$ cat src/rtl/i_cache.sv
// Direct-mapped instruction cache with a blocking line fill.
// Hits return combinationally in IDLE; misses fetch the whole line one word per mem_ack.
module i_cache #(
  parameter int WORD_SIZE  = 16,
  parameter int NUM_LINES  = 4,
  parameter int LINE_WORDS = 4
) (
  input  logic                 clk,
  input  logic                 reset_n,
  input  logic                 i_read,
  input  logic [WORD_SIZE-1:0] i_address,
  output logic [WORD_SIZE-1:0] i_data,
  output logic                 i_ready,
  input  logic                 i_flush,
  output logic                 mem_read,
  output logic [WORD_SIZE-1:0] mem_address,
  input  logic [WORD_SIZE-1:0] mem_data,
  input  logic                 mem_ack,
  output logic [15:0]          hit_count,
  output logic [15:0]          miss_count
);

  localparam int IDX_W = $clog2(NUM_LINES);
  localparam int OFF_W = $clog2(LINE_WORDS);
  localparam int TAG_W = WORD_SIZE - IDX_W - OFF_W;

  typedef enum logic {IDLE, FILL} state_t;

  state_t               state_q, state_d;
  logic [NUM_LINES-1:0] valid_q, valid_d;
  logic [TAG_W-1:0]     fill_tag_q, fill_tag_d;
  logic [IDX_W-1:0]     fill_idx_q, fill_idx_d;
  logic [OFF_W-1:0]     fill_cnt_q, fill_cnt_d;
  logic [15:0]          hit_cnt_q, hit_cnt_d;
  logic [15:0]          miss_cnt_q, miss_cnt_d;

  // Tag and data storage carry no reset; valid_q alone qualifies them.
  logic [TAG_W-1:0]     tag_q  [NUM_LINES];
  logic [WORD_SIZE-1:0] data_q [NUM_LINES*LINE_WORDS];

  logic [TAG_W-1:0] req_tag;
  logic [IDX_W-1:0] req_idx;
  logic [OFF_W-1:0] req_off;
  logic             hit;
  logic             fill_word;
  logic             fill_last;

  assign req_tag = i_address[WORD_SIZE-1 -: TAG_W];
  assign req_idx = i_address[OFF_W +: IDX_W];
  assign req_off = i_address[OFF_W-1:0];

  assign hit       = (state_q == IDLE) && i_read && valid_q[req_idx]
                     && (tag_q[req_idx] == req_tag);
  assign fill_word = (state_q == FILL) && mem_ack;
  assign fill_last = fill_word && (fill_cnt_q == OFF_W'(LINE_WORDS - 1));

  always_comb begin
    state_d    = state_q;
    valid_d    = valid_q;
    fill_tag_d = fill_tag_q;
    fill_idx_d = fill_idx_q;
    fill_cnt_d = fill_cnt_q;
    hit_cnt_d  = hit_cnt_q;
    miss_cnt_d = miss_cnt_q;
    case (state_q)
      IDLE: begin
        if (hit) begin
          hit_cnt_d = hit_cnt_q + 16'd1;
        end else if (i_read) begin
          state_d    = FILL;
          fill_tag_d = req_tag;
          fill_idx_d = req_idx;
          fill_cnt_d = '0;
          miss_cnt_d = miss_cnt_q + 16'd1;
        end
      end
      FILL: begin
        if (mem_ack) begin
          fill_cnt_d = fill_cnt_q + OFF_W'(1);
          if (fill_last) begin
            state_d             = IDLE;
            valid_d[fill_idx_q] = 1'b1;
          end
        end
      end
      default: state_d = IDLE;
    endcase
    // Flush overrides a line completing on the same edge.
    if (i_flush) valid_d = '0;
  end

  always_ff @(posedge clk or negedge reset_n) begin
    if (!reset_n) begin
      state_q    <= IDLE;
      valid_q    <= '0;
      fill_tag_q <= '0;
      fill_idx_q <= '0;
      fill_cnt_q <= '0;
      hit_cnt_q  <= '0;
      miss_cnt_q <= '0;
    end else begin
      state_q    <= state_d;
      valid_q    <= valid_d;
      fill_tag_q <= fill_tag_d;
      fill_idx_q <= fill_idx_d;
      fill_cnt_q <= fill_cnt_d;
      hit_cnt_q  <= hit_cnt_d;
      miss_cnt_q <= miss_cnt_d;
    end
  end

  always_ff @(posedge clk) begin
    if (fill_word) data_q[{fill_idx_q, fill_cnt_q}] <= mem_data;
    if (fill_last) tag_q[fill_idx_q] <= fill_tag_q;
  end

  assign i_ready     = hit;
  assign i_data      = hit ? data_q[{req_idx, req_off}] : '0;
  assign mem_read    = (state_q == FILL);
  assign mem_address = mem_read ? {fill_tag_q, fill_idx_q, fill_cnt_q} : '0;
  assign hit_count   = hit_cnt_q;
  assign miss_count  = miss_cnt_q;

endmodule
$ cat config.mk
export PLATFORM = ihp-sg13g2
export DESIGN_NAME = i_cache
export DESIGN_NICKNAME = d
export VERILOG_FILES = /design/src/rtl/i_cache.sv
export SDC_FILE = /design/constraint.sdc
export NUM_CORES = 1
export LEC_CHECK = 0
export BUFFER_PORTS_ARGS = -buffer_cell sg13g2_buf_4
export CAP_MARGIN = 10
export CORE_MARGIN = 20
export CORE_UTILIZATION = 36
export DETAILED_ROUTE_END_ITERATION = 6
export PLACE_DENSITY_LB_ADDON = 0.2
export SLEW_MARGIN = 20
export SYNTH_ARGS = -nofsm -noshare
export SYNTH_HDL_FRONTEND = slang
export SYNTH_SLANG_ARGS = --single-unit
$ cat constraint.sdc
create_clock -name clk -period 4.2 [get_ports clk]
set_clock_uncertainty 0.05 [all_clocks]
set_input_delay 0.63 -clock clk [delete_from_list [all_inputs] [get_ports clk]]
set_output_delay 0.63 -clock clk [all_outputs]
set_load 0.05 [all_outputs]
==> flow_metrics.tcl, run 1 <==
set metrics [dict create \
    track_usage_pct 6.588 \
    fin_crit_ns 3.390 \
    p_leak_nw 3114 \
    post_dp_cell_area_mm2 0.03348 \
    drv_fanout 0 \
    cts.repair.resized 0 \
    synth_comb_area_leader "multiplexers" \
    drive_above_1_share_pct 11.58 \
    area_delta_synth_final_pct 20.62 \
    remaining_drc_errors 0 \
    via_per_inst 5.901 \
    status "completed" \
    grt_use_metal3_pct 11.49 \
    setup_ws_ns 0.8096 \
    clkTransAtPathRegs_ns 0.02 \
    antenna_found_initial 0 \
    dominantRegCellSynth "dfrbpq_1" \
    grt_pass1_wl_mm 80.58 \
    dp_hpwl_mm 40.19 \
    root_buffer "buf_16" \
    ys_warn_count 1 \
    cpPeakStageDelay_ns 0.41 \
    nWellTaps 0 \
    clock_path_buffers 3 \
    r2r-end "data_q[9][5]" \
    gp_congestion 0.4849 \
    cts_made_buffers 54 \
    hold_path.startpoint "hit_count[15]" \
    cts.sinks 357 \
    drtIter0Drc 306 \
    powerDensity_mw_per_mm2 342.0 \
    dp_slack_ns 0.7399 \
    clock_latency_ns 0.28 \
    fmax_mhz 295.0 \
    cp.arrival_ns 2.71 \
    crit_required_ns 3.52 \
    min_to "hit_count[15]" \
    vdd.ir_drop.worst_v 0.004031 \
    wirelength_mm 54.68 \
    hold_class "register to register" \
    cts_setup_buffers 0 \
    syn_inst 1079 \
    grt_overflow 0 \
    synth_area_mm2 0.02992 \
    io-pin-count 103 \
    ys_types 32 \
    post_drt_wl_per_cell_um 35.16 \
    syn_area_per_cell_um2 27.73 \
    final_common_cell "dfrbpq_1" \
    htree_levels 3 \
    rows 75 \
    slowest_stage "buf_1" \
    synthMuxAreaShare_pct 31.22 \
    synth_xor_area_share_pct 2.329 \
    use_metal4_pct 0 \
    synth_compound_area_share_pct 0.1516 \
    drv_slew 0 \
    die_w_um 328.3 \
    busiest_layer "Metal2" \
    min_delay_path_depth 1 \
    maxSlewHeadroom_pct 51.30 \
    rrSetupSlack_ns 1.82 \
    crit_path_start_kind "input port" \
    r2r_cells 6 \
    die_area_mm2 0.1078 \
    die-height_um 328.3 \
    fin_crit_sh_pct 80.72 \
    grt_util_metal2_pct 15.21 \
    fin_total_pwr_w 0.01235 \
    finalNetCount 1590 \
    start_util_pct 36.65 \
    grt_setup_unrepaired "no" \
    path_cells "buf_4, buf_2, buf_2, buf_1, buf_1, mux4_1, mux4_1, nor2b_1, buf_4" \
    yosysSeqAreaShare_pct 58.45 \
    endpoint_kind "output port" \
    finalHoldViolCount 0 \
    path_max_fanout 8 \
    drtPass1Iterations 4 \
    most-common-layout-cells "dfrbpq_1, mux2_1, tiehi" \
    grt_pass1_vias 10330 \
    whs_ns 0.2312 \
    r2r-start "mem_read" \
    numPortBuffers 102 \
    cts_tree "done" \
    antenna_cells 0 \
    max_cap_violations 0 \
    setup-tns-final_ns 0 \
    dr_total_vias 9176 \
    finalSetupViolCount 0 \
    worstSetupPathType "input port to output port" \
    tightest_slew_ns 1.221 \
    yosys.area_share.simple_pct 4.251 \
    grt_max_degree 9 \
    ys_ff_latch 357 \
    final_area_mm2 0.03609 \
    core_area_mm2 0.08165 \
    hold_buffers 0 \
    postRouteAntennaNets 0 \
]
[how the worst max path moves through the flow]
stage | start | to | cells after the start | slack [ns]
after floorplan | i_address[2] | i_data[10] | 11 | 1.42
after global placement | i_address[2] | i_data[8] | 9 | 0.78
after detailed placement | i_address[2] | i_data[8] | 9 | 0.74
after CTS | i_address[2] | i_data[8] | 9 | 0.74
after global routing | i_address[2] | i_data[10] | 11 | 0.67
final | i_address[2] | i_data[8] | 9 | 0.81
[critical path: cells and delay by family]
family | cells | cell delay (ns)
buffers and inverters | 6 | 1.43
multiplexers | 2 | 0.54
AND/OR/NAND/NOR | 1 | 0.09
[sequential cells by signal (all words and copies together), names as in the netlist]
signal / count
mem_read: 1
hit_count: 16
miss_count: 16
data_q: 256
fill_idx_q: 2
tag_q: 48
fill_cnt_q: 2
fill_tag_q: 12
valid_q: 4
[per-stage QoR]
step,std cells,util (%)
after floorplan,1382,-
after global placement,1497,41.01
after detailed placement,1497,41.01
after CTS,1555,44.20
after global routing,1555,44.20
final,1555,44.20
[Yosys cell counts, types with 6 or more instances]
cell type | instances | area share (%)
and2_1 | 19 | 0.58
buf_1 | 82 | 2.0
buf_2 | 16 | 0.49
dfrbpq_1 | 357 | 58
inv_1 | 9 | 0.16
mux2_1 | 328 | 20
mux4_1 | 89 | 11
nand2_1 | 17 | 0.41
nand3_1 | 11 | 0.33
nand4_1 | 13 | 0.47
nor2_1 | 20 | 0.49
nor2b_1 | 17 | 0.52
nor3_1 | 6 | 0.18
nor3_2 | 6 | 0.33
nor4_1 | 8 | 0.29
xnor2_1 | 36 | 1.7
xor2_1 | 12 | 0.58
[area by class of cell]
| class | instances | area [µm²] |
|---|---|---|
| fill | 4531 | 45560 |
| tie | 304 | 2206 |
| multi-input combinational | 603 | 11360 |
| sequential | 357 | 17490 |
| timing repair buffer | 224 | 2382 |
| inverter | 9 | 48.99 |
| clock buffer | 58 | 2609 |
[report_power, final]
group,internal [W],switching [W]
combinational,0.00138,0.000818
sequential,0.00659,0.000540
clock,0.00199,0.00102
[kinds of logic after synthesis]
logic type / count (synthesis)
other: 1
xor gates and xnor gates: 48
muxes: 417
and+or+nand+nor: 133
buffers and inverters: 118
AOI/OAI and AO/OA: 5
DFF: 357
[metal layers]
metal   share of wire, %  routed length, µm
Metal2                52              28280
Metal3                47              25970
Metal4              0.72                396
Metal5             0.053                 29
Power figures use the tool's default switching activity.
==> inputs of run 2 (changes only) <==
clock period = 3.5 ns   (was 4.2 ns; I/O delays follow)
==> run 2 against run 1 <==
Effect of this change: non-clock buffer count rose by 7; register-to-register slack got worse by 0.65 ns; hold slack improved by 0.0038 ns; critical path depth did not move; combinational power rose by 20%; worst setup slack got worse by 0.24 ns; largest power group unchanged.
==> flow_metrics.tcl, run 2 (synthesis results as in run 1) <==
set metrics [dict create \
    status "completed" \
    numPortBuffers 102 \
    clkTransAtPathRegs_ns 0.02 \
    clock_path_buffers 3 \
    setup_ws_ns 0.5703 \
    grt_setup_unrepaired "no" \
    cts.sinks 357 \
    io-pin-count 103 \
    use_metal4_pct 0.1782 \
    p_leak_nw 3103 \
    cts_setup_buffers 0 \
    finalSetupViolCount 0 \
    busiest_layer "Metal2" \
    hold_path.startpoint "miss_count[15]" \
    crit_path_frequent_cell "buf_2" \
    grt_pass1_wl_mm 81.95 \
    drtIter0Drc 340 \
    cpLargestDelayFamily "buffers and inverters" \
    fmax_mhz 341.3 \
    rows 75 \
    remaining_drc_errors 0 \
    cts_made_buffers 54 \
    path_max_fanout 8 \
    drv_fanout 0 \
    n_fill_cell 4576 \
    largest_reg_flops 256 \
    worstSetupPathType "input port to output port" \
    seqCellArea_mm2 0.01749 \
    slowest_stage "buf_1" \
    track_usage_pct 6.711 \
    die-height_um 328.3 \
    grt_overflow 0 \
    crit_required_ns 2.92 \
    cts_tree "done" \
    cp_num_buf_inv 6 \
    core_area_mm2 0.08165 \
    htree_levels 3 \
    die_area_mm2 0.1078 \
    drtPass1Iterations 4 \
    post_drt_wl_per_cell_um 35.40 \
    cpPeakStageDelay_ns 0.35 \
    vdd.ir_drop.worst_v 0.003466 \
    area_delta_synth_final_pct 20.85 \
    nWellTaps 0 \
    path_cells "buf_4, buf_2, buf_2, buf_2, buf_1, mux4_1, mux4_1, nor2b_1, buf_4" \
    wirelength_mm 55.30 \
    antenna_found_initial 0 \
    via_per_inst 5.841 \
    dr_total_vias 9124 \
    postRouteAntennaNets 0 \
    grt_pass1_vias 10310 \
    top_register "data_q" \
    fin_crit_sh_pct 83.70 \
    tightest_slew_ns 1.044 \
    finalNetCount 1597 \
    maxSlewHeadroom_pct 58.36 \
    hold_buffers 0 \
    die_w_um 328.3 \
    setup-tns-final_ns 0 \
    most-common-layout-cells "dfrbpq_1, mux2_1, tiehi" \
    hold_class "register to register" \
    grt_use_metal3_pct 11.64 \
    dp_slack_ns 0.5106 \
    cp.arrival_ns 2.35 \
    multiInputGateArea_mm2 0.01136 \
    clock_latency_ns 0.28 \
    grt_max_degree 9 \
    crit_path_start_kind "input port" \
    endpoint_kind "output port" \
    antenna_cells 0 \
    start_util_pct 36.65 \
    rrSetupSlack_ns 1.17 \
    dp_hpwl_mm 41.06 \
    grt_util_metal2_pct 15.39 \
    powerDensity_mw_per_mm2 410.2 \
    final_common_cell "dfrbpq_1" \
    crit_path_start "i_address[2]" \
    finalHoldViolCount 0 \
    drv_slew 0 \
    root_buffer "buf_16" \
    r2r-start "mem_read" \
    fin_crit_ns 2.930 \
    top_regs "data_q x256, tag_q x48" \
    cts.repair.resized 0 \
    max_cap_violations 0 \
    drive_above_1_share_pct 11.72 \
    gp_congestion 0.4863 \
]
==> run 2: final timing paths <==
path	depth (start not counted)	endpoint
hold reg to reg	1	miss_count[15]
hold / removal	1	miss_count[15]
setup / recovery	9	i_data[10]
setup reg to reg	5	data_q[1][13]
min in group asynchronous	1	miss_count[3]
max in group asynchronous	3	valid_q[2]
==> run 2: metrics by stage <==
| step | total power, W | util, % | hold WS [ns] | std cells | area (µm²) |
|---|---|---|---|---|---|
| 2_1_floorplan | 0.01049 | - | 0.2298 | 1382 | 32120 |
| 3_3_place_gp | 0.01126 | 41.09 | 0.2256 | 1504 | 33550 |
| 3_5_place_dp | 0.01129 | 41.09 | 0.2292 | 1504 | 33550 |
| 4_1_cts | 0.01494 | 44.29 | 0.2372 | 1562 | 36160 |
| 5_1_grt | 0.01539 | 44.29 | 0.2444 | 1562 | 36160 |
| 6_report | 0.01483 | 44.29 | 0.2349 | 1562 | 36160 |
==> run 2: routing by layer <==
layer | vias up | wire [µm]
Metal1 | 4959 | -
Metal2 | 4126 | 28540
Metal3 | 39 | 26290
Metal4 | 0 | 473
Metal5 | - | 0
==> run 2: cell type report <==
class | instances | area share (%)
multi-input combinational | 603 | 31.41
sequential | 357 | 48.37
clock buffer | 58 | 7.216
tie | 304 | 6.102
timing repair buffer | 231 | 6.774
inverter | 9 | 0.1355
==> run 2: power breakdown <==
group | switching [W] | internal (W)
clock | 0.00123 | 0.00239
sequential | 0.000660 | 0.00791
combinational | 0.000985 | 0.00166
==> inputs of run 3 (changes only) <==
clock period = 2.6 ns   (was 3.5 ns; I/O delays follow)
==> run 3 against run 2 <==
Effect of this change: clock power increased by 34%; cell count up 0.90%; worst setup slack lost 0.37 ns; highest routed layer unchanged; routed wire length fell by 0.74%.
==> flow_metrics.tcl, run 3 (synthesis results as in run 1) <==
set metrics [dict create \
    cts.repair.resized 0 \
    cts_made_buffers 54 \
    multiInputGateArea_mm2 0.01136 \
    final_common_cell "dfrbpq_1" \
    rows 75 \
    numPortBuffers 102 \
    wirelength_mm 54.89 \
    finalHoldViolCount 0 \
    htree_levels 3 \
    crit_path_end "i_data[10]" \
    remaining_drc_errors 0 \
    root_buffer "buf_16" \
    drv_slew 0 \
    maxSlewHeadroom_pct 70.94 \
    core_area_mm2 0.08165 \
    fmax_mhz 417.1 \
    gp_congestion 0.4836 \
    crit_path_start_kind "input port" \
    r2r-start "mem_read" \
    start_util_pct 36.65 \
    top_register "data_q" \
    cts.sinks 357 \
    p_leak_nw 3086 \
    vdd.ir_drop.worst_v 0.003732 \
    io-pin-count 103 \
    path_max_fanout 8 \
    fin_crit_sh_pct 92.21 \
    hold_buffers 0 \
    most-common-layout-cells "dfrbpq_1, mux2_1, tiehi" \
    tightest_slew_ns 0.7287 \
    drive_above_1_share_pct 12.63 \
    stdcell_count 1576 \
    postRouteAntennaNets 0 \
    top_regs "data_q x256, tag_q x48" \
    clock_path_buffers 3 \
    setup-tns-final_ns 0 \
    r2r-end "data_q[2][7]" \
    track_usage_pct 6.640 \
    via_per_inst 5.880 \
    rrSetupSlack_ns 0.55 \
    nWellTaps 0 \
    die_w_um 328.3 \
    post_drt_wl_per_cell_um 34.83 \
    n_fill_cell 4597 \
    drtPass1Iterations 4 \
    drv_fanout 0 \
    worstSetupPathType "input port to output port" \
    hold_class "input port to register" \
    crit_path_start "i_address[2]" \
    drtIter0Drc 329 \
    max_cap_violations 0 \
    largest_reg_flops 256 \
    crit_required_ns 2.16 \
    endpoint_kind "output port" \
    antenna_found_initial 0 \
    grt_setup_unrepaired "no" \
    finalSetupViolCount 0 \
    r2r_cells 5 \
    antenna_cells 0 \
    dpl.cell_count 1518 \
    die-height_um 328.3 \
    grt_pass1_vias 10500 \
    grt_pass1_wl_mm 81.68 \
    cts_setup_buffers 0 \
    powerDensity_mw_per_mm2 548.7 \
    dr_total_vias 9267 \
    dp_hpwl_mm 40.75 \
    clock_latency_ns 0.27 \
    seqCellArea_mm2 0.01749 \
    grt_overflow 0 \
    area_delta_synth_final_pct 21.51 \
    cts_tree "done" \
    cp.arrival_ns 1.96 \
    status "completed" \
    fin_crit_ns 2.398 \
    clkTransAtPathRegs_ns 0.03 \
    finalNetCount 1611 \
    hold_path.startpoint "i_flush" \
    die_area_mm2 0.1078 \
    grt_max_degree 9 \
]
-- run 3: cell count changes in the layout (fill, tap and decap cells not counted) --
cell,before,now
buf_8,1,5
buf_4,104,106
buf_2,10,20
buf_1,117,115
-- run 3: cell type report --
class / count / share of cell area [%]
tie cells: 304 / 6.068
clock buffers: 58 / 7.176
inverters: 9 / 0.1347
flip-flops and latches: 357 / 48.10
repair buffers: 245 / 7.286
multi-input cells: 603 / 31.23
-- run 3: through the flow --
| step | setup WS, ns | util [%] | hold slack, ns | power, W | cell area (µm²) |
|---|---|---|---|---|---|
| floorplan | 0.2964 | - | 0.2298 | 0.01412 | 32120 |
| global placement | 0.1683 | 41.34 | 0.2280 | 0.01516 | 33750 |
| detailed placement | 0.1418 | 41.34 | 0.2308 | 0.01520 | 33750 |
| CTS | 0.1264 | 44.53 | 0.1806 | 0.02010 | 36360 |
| global route | 0.02945 | 44.53 | 0.1814 | 0.02071 | 36360 |
| finish | 0.2024 | 44.53 | 0.2172 | 0.01995 | 36360 |
-- run 3: worst min path at each step --
stage | depth (start not counted) | to | slack, ns
after global routing | 2 | valid_q[2] | 0.18
after detailed placement | 1 | miss_count[15] | 0.23
after floorplan | 2 | valid_q[1] | 0.23
final | 2 | valid_q[0] | 0.22
after CTS | 2 | valid_q[2] | 0.18
after global placement | 1 | miss_count[15] | 0.23
-- run 3: routing by layer --
| metal | track usage, % | vias up | wire (µm) |
|---|---|---|---|
| Metal1 | - | 4985 | - |
| Metal2 | 15.00 | 4234 | 27650 |
| Metal3 | 11.83 | 48 | 26740 |
| Metal4 | 0 | 0 | 499 |
| Metal5 | 0 | - | 0 |
-- run 3: power by group --
part	total [W]	switching, W	internal [W]
registers	0.0116	0.000907	0.0107
clock network	0.00485	0.00163	0.00321
logic	0.00355	0.00130	0.00224
-- run 3: worst max-delay path, stage by stage --
cell and delay [ns]:
buf_4 0.12, buf_8 0.11, mux4_1 0.23, xnor2_1 0.11
nand4_1 0.15, or2_1 0.13, or4_1 0.22, buf_2 0.13
buf_2 0.14, nor2b_1 0.08, buf_4 0.14
